$ cat config.mk
export PLATFORM = ihp-sg13g2
export DESIGN_NAME = mem_arbiter
export DESIGN_NICKNAME = d
export VERILOG_FILES = /design/src/rtl/mem_arb_pkg.sv /design/src/rtl/mem_arb_stats.sv /design/src/rtl/mem_arbiter.sv
export SDC_FILE = /design/constraint.sdc
export NUM_CORES = 1
export LEC_CHECK = 0
export ABC_AREA = 0
export BUFFER_PORTS_ARGS = -buffer_cell sg13g2_buf_2
export CAP_MARGIN = 15
export CORE_ASPECT_RATIO = 0.5
export CORE_MARGIN = 25
export CORE_UTILIZATION = 35
export DETAILED_ROUTE_END_ITERATION = 16
export PLACE_DENSITY = 0.63
export SLEW_MARGIN = 10
export SYNTH_ARGS = -nofsm -noshare
export SYNTH_HDL_FRONTEND = slang
export SYNTH_SLANG_ARGS = --single-unit
$ cat constraint.sdc
create_clock -name CLK -period 2.36 [get_ports CLK]
set_input_delay 0 -clock CLK [delete_from_list [all_inputs] [get_ports CLK]]
set_output_delay 0 -clock CLK [all_outputs]
set_load 0.05 [all_outputs]
$ cat src/rtl/mem_arb_pkg.sv
// Shared types and constants for the I/D memory arbiter.
package mem_arb_pkg;

    localparam int STARVE_W = 4;
    localparam int STAT_W   = 32;

    typedef enum logic [2:0] {
        IDLE    = 3'd0,
        GRANT_I = 3'd1,
        GRANT_D = 3'd2,
        DONE_I  = 3'd3,
        DONE_D  = 3'd4
    } arb_state_t;

    typedef enum logic [1:0] {
        FREE   = 2'd0,
        BUSY   = 2'd1,
        ACCESS = 2'd2,
        ERROR  = 2'd3
    } ramstate_t;

    typedef logic [31:0] word_t;
    typedef logic [31:0] addr_t;

endpackage

$ cat src/rtl/mem_arb_stats.sv
// Saturating performance counters for the memory arbiter (grants and stall cycles).
module mem_arb_stats
    import mem_arb_pkg::*;
(
    input  logic              CLK,
    input  logic              RST,
    input  logic              igrant_inc,
    input  logic              dgrant_inc,
    input  logic              stall_inc,
    output logic [STAT_W-1:0] stat_igrant,
    output logic [STAT_W-1:0] stat_dgrant,
    output logic [STAT_W-1:0] stat_stall
);

    logic [2:0]             inc;
    logic [2:0][STAT_W-1:0] cnt_q, cnt_d;

    assign inc = {stall_inc, dgrant_inc, igrant_inc};

    always_comb begin
        for (int i = 0; i < 3; i++) begin
            cnt_d[i] = (inc[i] && !(&cnt_q[i])) ? cnt_q[i] + 1'b1 : cnt_q[i];
        end
    end

    always_ff @(posedge CLK or posedge RST) begin
        if (RST) cnt_q <= '0;
        else     cnt_q <= cnt_d;
    end

    assign stat_igrant = cnt_q[0];
    assign stat_dgrant = cnt_q[1];
    assign stat_stall  = cnt_q[2];

endmodule

$ cat src/rtl/mem_arbiter.sv
// Serialises I-cache and D-cache word accesses onto one RAM port; data side has priority
// with bounded instruction starvation. Define MEM_ARB_STATS_EN to enable the stat counters.
module mem_arbiter
    import mem_arb_pkg::*;
#(
    parameter int STARVE_LIMIT = 4,
    parameter int ADDR_W       = 32,
    parameter int WORD_W       = 32
) (
    input  logic              CLK,
    input  logic              RST,
    input  logic              iREN,
    input  logic [ADDR_W-1:0] iaddr,
    output logic              iwait,
    output logic [WORD_W-1:0] iload,
    input  logic              dREN,
    input  logic              dWEN,
    input  logic [ADDR_W-1:0] daddr,
    input  logic [WORD_W-1:0] dstore,
    output logic              dwait,
    output logic [WORD_W-1:0] dload,
    output logic              ramREN,
    output logic              ramWEN,
    output logic [ADDR_W-1:0] ramaddr,
    output logic [WORD_W-1:0] ramstore,
    input  logic [WORD_W-1:0] ramload,
    input  logic [1:0]        ramstate,
    output logic [STAT_W-1:0] stat_igrant,
    output logic [STAT_W-1:0] stat_dgrant,
    output logic [STAT_W-1:0] stat_stall
);

    localparam logic [STARVE_W-1:0] LIMIT = STARVE_W'(STARVE_LIMIT);

    arb_state_t          state_q, state_d;
    logic [STARVE_W-1:0] starve_q, starve_d;
    logic                ren_q, ren_d, wen_q, wen_d;
    logic [ADDR_W-1:0]   addr_q, addr_d;
    logic [WORD_W-1:0]   store_q, store_d;
    logic [WORD_W-1:0]   iload_q, iload_d, dload_q, dload_d;
    logic                d_pend, ram_ack, in_grant;
    ramstate_t           rs;

    assign d_pend   = dREN | dWEN;
    assign rs       = ramstate_t'(ramstate);
    assign ram_ack  = (rs == ACCESS);
    assign in_grant = (state_q == GRANT_I) || (state_q == GRANT_D);

    always_ff @(posedge CLK or posedge RST) begin
        if (RST) state_q <= IDLE;
        else     state_q <= state_d;
    end

    always_comb begin
        state_d = state_q;
        case (state_q)
            IDLE: begin
                if (d_pend && (!iREN || starve_q < LIMIT)) state_d = GRANT_D;
                else if (iREN)                             state_d = GRANT_I;
            end
            // BUSY/FREE/ERROR all hold; the strobes stay up so ERROR is simply reissued
            GRANT_I: if (ram_ack) state_d = DONE_I;
            GRANT_D: if (ram_ack) state_d = DONE_D;
            DONE_I,
            DONE_D:  state_d = IDLE;
            default: state_d = IDLE;
        endcase
    end

    always_comb begin
        starve_d = starve_q;
        ren_d    = ren_q;
        wen_d    = wen_q;
        addr_d   = addr_q;
        store_d  = store_q;
        iload_d  = iload_q;
        dload_d  = dload_q;
        if (state_q == IDLE) begin
            if (!iREN) starve_d = '0;
            if (state_d == GRANT_D) begin
                addr_d  = daddr;
                store_d = dstore;
                wen_d   = dWEN;
                ren_d   = !dWEN;
                if (iREN) starve_d = starve_q + STARVE_W'(1);
            end else if (state_d == GRANT_I) begin
                addr_d   = iaddr;
                wen_d    = 1'b0;
                ren_d    = 1'b1;
                starve_d = '0;
            end
        end
        if (in_grant && ram_ack) begin
            ren_d = 1'b0;
            wen_d = 1'b0;
            if (state_q == GRANT_I) iload_d = ramload;
            else if (ren_q)         dload_d = ramload;
        end
    end

    always_ff @(posedge CLK or posedge RST) begin
        if (RST) begin
            starve_q <= '0;
            ren_q    <= 1'b0;
            wen_q    <= 1'b0;
            addr_q   <= '0;
            store_q  <= '0;
            iload_q  <= '0;
            dload_q  <= '0;
        end else begin
            starve_q <= starve_d;
            ren_q    <= ren_d;
            wen_q    <= wen_d;
            addr_q   <= addr_d;
            store_q  <= store_d;
            iload_q  <= iload_d;
            dload_q  <= dload_d;
        end
    end

    always_comb begin
        iwait    = (state_q != DONE_I);
        dwait    = (state_q != DONE_D);
        ramREN   = ren_q;
        ramWEN   = wen_q;
        ramaddr  = addr_q;
        ramstore = store_q;
        iload    = iload_q;
        dload    = dload_q;
    end

`ifdef MEM_ARB_STATS_EN
    logic stall;
    assign stall = (iREN && iwait) || (d_pend && dwait);

    mem_arb_stats u_stats (
        .CLK         (CLK),
        .RST         (RST),
        .igrant_inc  (state_q == IDLE && state_d == GRANT_I),
        .dgrant_inc  (state_q == IDLE && state_d == GRANT_D),
        .stall_inc   (stall),
        .stat_igrant (stat_igrant),
        .stat_dgrant (stat_dgrant),
        .stat_stall  (stat_stall)
    );
`else
    assign stat_igrant = '0;
    assign stat_dgrant = '0;
    assign stat_stall  = '0;
`endif

endmodule
==> Yosys cells after proc, flatten, opt, wreduce, memory -nomap -nowiden <==
Cells that the tools add are included.
W data, S select, Z words.
{ "word_totals": {"register_bits": 137, "inputBits": 135, "output_inout_bits": 228, "elab_cells": 53} }
{ "classes": {"n_addsub": 1, "order_cmp": 1, "n_eq_ne": 7, "mux": 19, "bitwise_logic": 2, "reduce_logical": 15} }
{ "op_table": {"columns": ["op", "n"], "rows": [
  ["$mux W32", 2],
  ["$mux W4", 4],
  ["$mux W3", 4],
  ["$pmux W3 S3", 1],
  ["$mux W1", 8],
  ["$reduce_and A2 Y1", 4],
  ["$eq A3 B1 Y1 const B", 2],
  ["$eq A3 B2 Y1 const B", 2],
  ["$add A4 B1 Y4 const B", 1],
  ["$lt A4 B3 Y1 const B", 1],
  ["$reduce_bool A2 Y1", 2],
  ["$logic_not A3 Y1", 1],
  ["$ne A3 B2 Y1 const B", 1],
  ["$ne A3 B3 Y1 const B", 1],
  ["$reduce_and A3 Y1", 1],
  ["$reduce_bool A3 Y1", 1],
  ["$eq A2 B2 Y1 const B", 1],
  ["$logic_and A1 B1 Y1", 2],
  ["$logic_not A1 Y1", 2],
  ["$logic_or A1 B1 Y1", 2],
  ["$not A1 Y1", 1],
  ["$or A1 B1 Y1", 1]
]} }

==> Logic depth before layout (Yosys ltp) <==
Gate-level depths: netlist (run 1).
{ "logic_depth": {"ltp_word": 10, "ltp_mapped": 7, "depth_no_buf": 4} }

==> Least setup slack after synthesis (run 1) <==
Ideal clock, no wire load.
{ "synth_timing": {"path_kind": "register to register", "start": "reg state_q[0]", "end": "reg iload_q[0] (netlist: iload[0])", "setup_ps": 123, "arrival_ps": 949, "required_ps": 2237, "path_slack_ps": 1288, "path_stages_with_launch": 6, "path_buffers": 2, "synth_period_minus_slack_ps": 1072, "path_cell_list": "dfrbpq_1 > buf_8 > inv_1 > nor4_2 > buf_8 > mux2_1"} }
{ "synth_between": {"elab_chain_len": 4, "elab_cells_between_ends": 5, "cone_classes": "2 x eq/ne; 3 x reduce/logical"} }
{ "synth_lines": {"columns": ["item", "line", "source"], "rows": [
  ["from (decl)", "mem_arbiter.sv:35", "arb_state_t state_q, state_d;"],
  ["from (signal assigned)", "mem_arbiter.sv:51", "else state_q <= state_d;"],
  ["$eq A3 B1 Y1 / $eq A3 B2 Y1 (equally long branches)", "mem_arbiter.sv:47, mem_arbiter.sv:96", null],
  ["$logic_or A1 B1 Y1", "mem_arbiter.sv:47", "assign in_grant = (state_q == GRANT_I) || (state_q == GRANT_D);"],
  ["$logic_and A1 B1 Y1", "mem_arbiter.sv:93", "if (in_grant && ram_ack) begin"],
  ["$reduce_and A2 Y1 (no source line) *", null, null],
  ["to (signal assigned)", "mem_arbiter.sv:116", "iload_q <= iload_d;"],
  ["to (decl)", "mem_arbiter.sv:40", "logic [WORD_W-1:0] iload_q, iload_d, dload_q, dload_d;"]
]} }
Every way passes the cells marked *; elsewhere a longest branch is shown, timed or not.
A chain may end at the register's enable or synchronous reset.

==> Worst setup path in the final report (run 1) <==
{ "layout_timing": {"start": "reg state_q[1]", "end": "reg addr_q[24] (netlist: ramaddr[24])"} }
{ "layout_between": {"elab_chain_len": 6, "elab_cells_between_ends": 13, "cone_classes": "4 x eq/ne; 6 x mux; 3 x reduce/logical"} }
{ "layout_lines": {"columns": ["item", "line", "source"], "rows": [
  ["$mux W3", "mem_arbiter.sv:59", "else if (iREN) state_d = GRANT_I;"],
  ["$mux W3", "mem_arbiter.sv:58", "if (d_pend && (!iREN || starve_q < LIMIT)) state_d = GRANT_D;"],
  ["$pmux W3 S3", "mem_arbiter.sv:56", "case (state_q)"],
  ["$eq A3 B2 Y1 / $eq A3 B1 Y1 (equally long branches)", "mem_arbiter.sv:80, mem_arbiter.sv:86", null],
  ["$reduce_bool A2 Y1 (no source line)", null, null],
  ["$reduce_and A2 Y1 (no source line)", null, null],
  ["to (signal assigned)", "mem_arbiter.sv:114", "addr_q <= addr_d;"],
  ["to (decl)", "mem_arbiter.sv:38", "logic [ADDR_W-1:0] addr_q, addr_d;"]
]} }
Several ways; a longest one is shown, not always the timed one.

==> results.yml, run 1 <==
timing:
  worst_pin_slew_ns: 0.460
  clock_skew_ns: 0.0114
  period_needed_ns: 1.95
  drv_fanout: 1
  rsz0062_at_grt: "no"
  slew_headroom: 0.817
  fmax_ghz: 0.512
  fin_crit_sh: 0.827
  hold_viol: 0
  drv_slew: 0
  tns_ns: 0
  setup_viol: 0
  layout_setup_ws_ns: 0.409
worst_setup_path:
  cp_max_fo: 8
  end_kind: "register"
  crit_top_cell: "buf_1"
  slowest_delay_ns: 0.38
  cpMaxStageDelayCell: "dlygate4sd3_1"
  critPathKind: "reg -> reg"
  r2r_end: "ramaddr[24]"
  r2r-start: "state_q[1]"
  critPathArrivalTime_ns: 2.18
  reg2reg_depth: 8
  worst_setup_path_start_kind: "register"
  crit_end: "ramaddr[24]"
  critPathLaunch: "state_q[1]"
  cp_data_required_time_ns: 2.59
  crit_chain: "buf_1 > nor2b_1 > buf_1 > buf_1 > a21oi_1 > mux2_1 > dlygate4sd3_1 > o21ai_1"
  ff2ff_setup_slack_ns: 0.41
synth:
  synth_compound_area_frac: 0.0596
  netlist.area_leader.share: 0.570
  yosys.area.top_type: "dfrbpq_1"
  synth_area_leaders: "dfrbpq_1 57%, mux2_1 20%, buf_1 6.5%, o21ai_1 2.8%, a21oi_1 2.8%"
  syn_inst: 580
  synth_xor_area_frac: 0.00123
  yosysSeqAreaShare: 0.570
  syn_area_um2: 11800
  synth_mux_area_frac: 0.199
  ys_seq_elements: 137
  synth_simple_gate_area_frac: 0.0670
  synth_comb_area_leader: "multiplexers"
  synth.distinct_cells: 25
  yosysWarningCount: 1
  syn_avg_cell_area_um2: 20.3
floorplanning:
  fp.dieW_um: 309
  dieArea_um2: 55600
  num_rows: 33
  taps: 0
  core-area_um2: 32300
  ios: 363
  start_util: 0.365
  die_h_um: 180
pwr:
  max-vdd-ir-drop_mv: 11.8
  p_per_area_nw_per_um2: 699
  p_leak_nw: 1070
clocking:
  tritoncts: "done"
  cts_buffer_depth: 3
  cts_made_buffers: 49
  htreeDepth: 5
  clock-sinks: 137
  clkTransAtPathRegs_ns: 0.03
  clk_latency_ns: 0.36
  root_buffer: "buf_8"
global_routing:
  grt_usage: 0.0810
  grtUsagemetal4: 0.00134
  busiest_layer: "Metal2"
  grt_max_degree: 17
  antenna_found_initial: 0
  gr-usage-metal2: 0.255
  overflow: 0
  grt_pass1_vias: 5915
  grtUsagemetal3: 0.0882
  grt_pass1_wl_um: 49800
final_layout:
  nets: 1194
  n_antenna_cell: 0
  syn_to_final_growth_pct: 52.0
  drive_gt1_frac: 0.301
detailed_routing:
  drc: 0
  firstDrtPassIters: 5
  vias_per_cell: 5.36
  wl_per_cell_um: 33.3
  routed_wl_um: 35600
  drt_iter0_drc: 466
  vias: 5714
  postRouteAntennaNets: 0
run_status:
  violations: "fanout limit"
  outcome: "complete, but fails checks"
run:
  cap_viol_max_count: 0
placement:
  hpwl_um: 27700
  gp_congestion: 0.573
  io_buffers: 266
  place_ws_ns: 0.808
min_path:
  worstHoldPathType: "in -> reg"
[worst max-delay path: cells and delay by family (launching register included)]
family	cells	cell delay (ns)
buffers and inverters	4	0.94
and+or+nand+nor	1	0.32
DFF	1	0.22
AOI/OAI and AO/OA	2	0.20
muxes	1	0.13
[cells by family after synthesis]
| group | count (synthesis) |
|---|---|
| muxes | 129 |
| other | 1 |
| xor gates and xnor gates | 1 |
| DFF | 137 |
| and+or+nand+nor | 97 |
| buffers and inverters | 139 |
| AOI/OAI and AO/OA | 76 |
[power breakdown]
| part | internal, mW | switching (mW) | total [mW] |
|---|---|---|---|
| combinational | 1.65 | 2.99 | 4.64 |
| clock | 2.02 | 0.854 | 2.87 |
| sequential | 4.64 | 0.363 | 5.00 |
[synthesized netlist by cell type (all sizes together)]
library cell	number
nand2b	3
o21ai	37
nor3	4
nand3b	3
nand2	39
a21oi	36
nor2	36
nor2b	2
nand3	3
xor2	1
a21o	2
and2	2
a221oi	1
nor4	2
or2	2
inv	5
mux2	129
buf	134
dfrbpq	137
or3	1
tielo	1
[worst min path at each step]
stage / from / endpoint / slack (ns) / cells after the start
2_1_floorplan: ramload[0] / dload[0] / 0.13 / 1
3_3_place_gp: dstore[26] / ramstore[26] / 0.19 / 2
3_5_place_dp: dstore[19] / ramstore[19] / 0.19 / 2
4_1_cts: dREN / state_q[1] / 0.004 / 4
5_1_grt: ramstate[0] / state_q[1] / 0.02 / 4
6_report: dREN / state_q[1] / 0.002 / 4
[per-stage QoR]
step                hold slack [ns]  std cells  power (mW)  utilization  instance area (um^2)
CTS                         0.00401       1066        12.5        0.555                 17900
global placement              0.192        876        9.27        0.440                 14200
detailed placement            0.195        876        9.32        0.440                 14200
floorplan                     0.129        675        8.03            -                 12500
finish                      0.00240       1066        12.5        0.555                 17900
global route                 0.0237       1066        13.0        0.555                 17900
[layout make-up]
cell class / instances / area (um^2)
fillers: 1656 / 14400
flip-flops and latches: 137 / 6710
repair buffers: 467 / 5070
multi-input cells: 303 / 3850
clock buffers: 49 / 1500
tie cells: 96 / 697
clock inverters: 9 / 49.0
inverters: 5 / 29.0
[sequential cells by signal, summed over array words and instances (netlist names)]
name and flops:
state_q 3, iload 32, ramREN 1, dload 32, ramWEN 1, ramaddr 32, starve_q 4, ramstore 32
[layout by cell type (no fill, tap or decap), drive strengths merged]
master       netlist  layout
nor3               4       4
inv                5      14
xor2               1       1
nand2             39      39
a21o               2       2
dfrbpq           137     137
a221oi             1       1
nor4               2       2
a21oi             36      36
and2               2       2
nor2              36      36
dlygate4sd3        0     132
o21ai             37      37
nor2b              2       2
or3                1       1
nand3b             3       3
nand2b             3       3
or2                2       2
nand3              3       3
tielo              1      96
mux2             129     129
buf              134     384
[routing by layer]
layer	wire, um	vias up
Metal4	1440	0
Metal3	10500	172
Metal5	0	-
Metal1	-	2866
Metal2	23600	2676
[timing repair]
action	in CTS	in global routing
hold buffers	132	0
resized for setup	0	0
setup buffers	0	0
endpoints found under the hold margin	137	0
No activity file was read; power rests on OpenSTA's default activity.
==> run 2, diff against run 1 <==
Settings changed: ABC_AREA 0 to 1, PLACE_DENSITY 0.63 to 0.62.
Clock period 2.36 ns to 1.7 ns, I/O delays scaled along.
==> run 2 against run 1 <==
Compared with the run above: the flow still finishes with violations (fanout limit); global-route usage fell by 0.096 points; clock power grew 39%; design area increased by 1.3%; critical path depth increased by 5; combinational power rose by 51%; worst setup slack worse by 0.31 ns; routed wire length about the same; non-clock buffer count increased by 16; area after synthesis is 2.2% higher; largest cell class unchanged; worst hold slack improved by 0.072 ns; sequential power grew 37%.
==> results.yml, run 2 <==
min_path:
  hp-start: "ramstate[0]"
  hold_path_end: "state_q[1]"
  worstHoldPathType: "in -> reg"
  whs_path_depth: 7
final_layout:
  syn_to_final_growth_pct: 50.7
  n_antenna_cell: 0
  drive_gt1_frac: 0.324
  final_cell_mix: "273 x buf_2, 208 x nand2_1, 137 x dfrbpq_1, 134 x dlygate4sd3_1, 96 x tielo"
  postLayoutCellArea_um2: 18100
  nFillCells: 1830
  final_cells: 1219
  final_common_cell: "buf_2"
  nets: 1347
clocking:
  clkTransAtPathRegs_ns: 0.03
  cts_buffer_depth: 3
  htreeDepth: 5
  cts_resized: 0
  cts_made_buffers: 49
  clock-sinks: 137
  root_buffer: "buf_8"
  tritoncts: "done"
  clk_latency_ns: 0.37
pwr:
  max-vdd-ir-drop_mv: 31.0
  p_per_area_nw_per_um2: 983
  p_leak_nw: 1130
placement:
  dp_cells: 1021
  dpl-instance-area_um2: 14400
  place_ws_ns: 0.136
  gp_congestion: 0.583
  io_buffers: 266
  hpwl_um: 27400
synth:
  yosys.area.top_type: "dfrbpq_1"
  synth_area_leaders: "dfrbpq_1 56%, nand2_1 13%, buf_1 6.2%, nand2_2 5.7%, o21ai_1 5.2%"
  syn_avg_cell_area_um2: 16.9
  yosysWarningCount: 1
  yosysSeqAreaShare: 0.557
  ys_seq_elements: 137
  synth_common_cells: "208 x nand2_1, 137 x dfrbpq_1, 103 x buf_1"
  synth.most_common_cell: "nand2_1"
  syn_area_um2: 12000
  synth.distinct_cells: 26
  syn_inst: 711
  netlist.area_leader.share: 0.557
  ys.flop_type: "dfrbpq_1"
run_status:
  violations: "fanout limit"
  outcome: "complete, but fails checks"
detailed_routing:
  routed_wl_um: 35600
  wl_per_cell_um: 29.2
  postRouteAntennaNets: 0
  wl_metal3_um: 10800
  vias: 6175
  drc: 0
  wl_metal2_um: 22800
  firstDrtPassIters: 4
  drt_iter0_drc: 320
  metal4_length_um: 1950
  vias_per_cell: 5.07
worst_setup_path:
  r2r-start: "state_q[0]"
  worst_setup_path_start_kind: "register"
  cpLargestDelayFamily: "buffers and inverters"
  end_kind: "register"
  ff2ff_setup_slack_ns: 0.1
  r2r_end: "ramaddr[28]"
  crit_chain: "inv_1 > nor3_2 > nand2_2 > nand2_1 > nor2_2 > nor2_2 > buf_2 > inv_8 > nand2_2 > nand2_1 > dlygate4sd3_1 > nand2_1 > nand2_1"
  critPathBufInv: 4
  critPathArrivalTime_ns: 1.84
  cp_max_fo: 8
  crit_top_cell: "nand2_1"
  reg2reg_depth: 13
  critPathKind: "reg -> reg"
  cp_data_required_time_ns: 1.94
  slowest_delay_ns: 0.38
  cpMaxStageDelayCell: "dlygate4sd3_1"
floorplanning:
  fp.dieW_um: 312
  dieArea_um2: 56600
  die_h_um: 181
  ios: 363
  taps: 0
  start_util: 0.358
  num_rows: 34
  core-area_um2: 33600
run:
  cap_viol_max_count: 0
global_routing:
  overflow: 0
  grt_pass1_vias: 6316
  grt_pass1_wl_um: 51100
  grt_usage: 0.0801
  grt_max_degree: 17
  antenna_found_initial: 0
timing:
  hold_slack_ns: 0.0744
  hold_viol: 0
  slew_headroom: 0.895
  tns_ns: 0
  worst_pin_slew_ns: 0.263
  rsz0062_at_grt: "yes"
  fin_crit_sh: 0.942
  drv_fanout: 1
  period_needed_ns: 1.60
  fmax_ghz: 0.625
  drv_slew: 0
  setup_viol: 0
  clock_skew_ns: 0.00965
  layout_setup_ws_ns: 0.0993
run 2: cell types whose count changed after synthesis, sizes merged, moves of 3 or more:
| cell | previous run | this run |
|---|---|---|
| nand2 | 39 | 271 |
| mux2 | 129 | 32 |
| inv | 5 | 45 |
| a21oi | 36 | 2 |
| o21ai | 37 | 69 |
| nor2 | 36 | 10 |
| buf | 134 | 128 |
| nand3 | 3 | 8 |
| nor3 | 4 | 1 |
run 2: area by class of cell:
type | instances | area (um^2) | area share
tie cells | 96 | 697 | 0.0384
flip-flops and latches | 137 | 6710 | 0.370
clock inverters | 9 | 49.0 | 0.00270
clock buffers | 49 | 1500 | 0.0829
multi-input cells | 400 | 3670 | 0.202
repair buffers | 483 | 5220 | 0.288
inverters | 45 | 290 | 0.0160
run 2: cells by family after synthesis:
logic type | synth area share
compound gates | 0.0535
flops | 0.557
simple gates | 0.202
mux | 0.0482
buf+inv | 0.137
xor+xnor | 0.00121
other cells | 0.000603
run 2: per-layer routing:
layer,part of all wire,GRT usage
Metal2,0.64,0.239
Metal3,0.30,0.0910
Metal4,0.055,0.00782
Metal5,0,0
run 2: worst max path at each step:
stage                     slack, ns  cells past startpoint       start           end
after detailed placement       0.14                      7  state_q[2]  ramstore[21]
after CTS                      0.02                     12  state_q[0]   ramaddr[28]
final                           0.1                     13  state_q[0]   ramaddr[28]
after global placement         0.23                      7  state_q[2]  ramstore[23]
after global routing          -0.02                     12  state_q[2]   ramaddr[28]
after floorplan                0.30                      1         RST      dload[0]
run 2: repair_timing:
action,in CTS,in global routing
hold buffers,134,0
endpoints found under the hold margin,138,0
setup buffers,0,6
endpoints found under the setup margin,0,5
run 2: worst min-delay path, stage by stage:
cell and delay, ns:
buf_2 0.06, inv_1 0.05, nand2_2 0.05, nand3_1 0.08
nand2_1 0.07, nor2_2 0.05, inv_1 0.03
run 2: report_power, final:
group	switching (mW)	internal, mW
Clock	1.17	2.80
Sequential	0.467	6.40
Combinational	4.80	2.20
Total	6.45	11.4
run 2: through the flow:
step / total power, mW / util
finish: 17.8 / 0.540
global route: 18.7 / 0.540
CTS: 17.9 / 0.538
detailed placement: 13.7 / 0.427
global placement: 13.6 / 0.427
floorplan: 12.3 / -
==> run 3, diff against run 2 <==
Settings changed: CORE_MARGIN 25 to not set.
==> run 3 against run 2 <==
Compared with the run above: the flow still finishes with violations (fanout limit); non-clock buffer count increased by 1; clock skew increased by 0.010 ns; maximum frequency rose by 0.60%; largest cell class unchanged.
==> results.yml, run 3 (same netlist as run 2, synthesis figures left out) <==
worst_setup_path:
  r2r_end: "ramaddr[13]"
  critPathBufInv: 5
  cp_data_required_time_ns: 1.94
  crit_end: "ramaddr[13]"
  critPathLaunch: "state_q[2]"
  critPathKind: "reg -> reg"
  worst_setup_path_start_kind: "register"
  slowest_delay_ns: 0.39
  cpLargestDelayFamily: "buffers and inverters"
  cpMaxStageDelayCell: "dlygate4sd3_1"
  critPathArrivalTime_ns: 1.83
  crit_chain: "nor2_2 > nand3_1 > nor2_1 > nor2_1 > inv_1 > nor2_2 > buf_8 > inv_8 > buf_2 > nand2_2 > nand2_1 > dlygate4sd3_1 > nand2_2 > nand2_1"
  end_kind: "register"
  r2r-start: "state_q[2]"
  cp_max_fo: 7
  reg2reg_depth: 14
  ff2ff_setup_slack_ns: 0.11
  crit_cells: 14
global_routing:
  grt_max_degree: 17
  antenna_found_initial: 0
  overflow: 0
  grt_usage: 0.0884
  grt_pass1_wl_um: 50400
  grt_pass1_vias: 6515
run_status:
  outcome: "complete, but fails checks"
  violations: "fanout limit"
detailed_routing:
  routed_wl_um: 34000
  vias_per_cell: 5.11
  firstDrtPassIters: 4
  vias: 6239
  drc: 0
  wl_per_cell_um: 27.9
  postRouteAntennaNets: 0
  drt_iter0_drc: 296
placement:
  hpwl_um: 25500
  gp_congestion: 0.572
  io_buffers: 266
  place_ws_ns: 0.0921
floorplanning:
  taps: 0
  die_h_um: 166
  dieArea_um2: 49400
  fp.dieW_um: 297
  core-area_um2: 33600
  ios: 363
  num_rows: 34
  start_util: 0.358
clocking:
  clkTransAtPathRegs_ns: 0.02
  cts_made_buffers: 49
  clk_latency_ns: 0.37
  htreeDepth: 5
  cts_buffer_depth: 3
  root_buffer: "buf_8"
  clock-sinks: 137
  tritoncts: "done"
timing:
  hold_slack_ns: 0.0548
  fin_crit_sh: 0.936
  rsz0062_at_grt: "yes"
  layout_setup_ws_ns: 0.109
  drv_fanout: 1
  slew_headroom: 0.891
  worst_pin_slew_ns: 0.273
  setup_viol: 0
  tns_ns: 0
  drv_slew: 0
  hold_viol: 0
  period_needed_ns: 1.59
  clock_skew_ns: 0.0200
  fmax_ghz: 0.628
run:
  cap_viol_max_count: 0
final_layout:
  nets: 1348
  final_cell_mix: "273 x buf_2, 208 x nand2_1, 137 x dfrbpq_1, 133 x dlygate4sd3_1, 96 x tielo"
  drive_gt1_frac: 0.328
  final_common_cell: "buf_2"
  n_antenna_cell: 0
  final_core_util: 0.542
  syn_to_final_growth_pct: 51.2
pwr:
  p_per_area_nw_per_um2: 992
  p_leak_nw: 1130
  max-vdd-ir-drop_mv: 10.5
min_path:
  worstHoldPathType: "in -> reg"
==> run 3: cell count changes in the layout (fill, tap and decap cells not counted) <==
cell / change
buf_8: +3
dlygate4sd3_1: -1
buf_4: +2
buf_1: -3
==> run 3: area by class of cell <==
type	instances	area, um^2
Sequential cell	137	6710
Multi-Input combinational cell	400	3670
Fill cell	1821	15400
Timing Repair Buffer	484	5290
Clock buffer	49	1500
Tie cell	96	697
Inverter	45	290
Clock inverter	9	49.0
==> run 3: how the worst min path moves through the flow <==
stage / start / end / slack [ns] / cells past startpoint
6_report: ramstate[0] / state_q[1] / 0.05 / 7
5_1_grt: RST / dload[15] / 0.06 / 3
4_1_cts: ramstate[0] / state_q[1] / 0.04 / 7
3_5_place_dp: dstore[13] / ramstore[13] / 0.19 / 2
3_3_place_gp: dstore[9] / ramstore[9] / 0.19 / 2
2_1_floorplan: iREN / starve_q[0] / 0.11 / 2
==> run 3: worst min-delay path, stage by stage <==
cell     delay (ns)
buf_2          0.06
inv_1          0.04
nand2_2        0.05
nand3_1        0.08
nand2_1        0.06
nor2_2         0.04
inv_1          0.03
==> run 3: metal layers <==
| layer | track usage | vias up | routed length (um) |
|---|---|---|---|
| Metal3 | 0.108 | 163 | 11100 |
| Metal1 | - | 3156 | - |
| Metal2 | 0.256 | 2920 | 21400 |
| Metal4 | 0.00687 | 0 | 1480 |
| Metal5 | 0 | - | 0 |
==> run 3: report_power, final <==
group	internal [mW]	switching [mW]
clock	2.80	1.21
sequential	6.40	0.519
combinational	2.38	4.76
==> run 3: stage by stage <==
step	total power, mW	instances	instance area, um^2
2_1_floorplan	12.3	806	12700
5_1_grt	18.9	1220	18200
3_3_place_gp	13.7	1024	14400
6_report	18.1	1220	18200
3_5_place_dp	13.8	1026	14400
4_1_cts	18.1	1217	18200
==> run 3: repair_timing <==
item	4_1_cts	5_1_grt
endpoints found under the setup margin	0	35
setup buffers	0	3
gates resized for setup	0	2
endpoints found under the hold margin	135	0
hold buffers	133	0
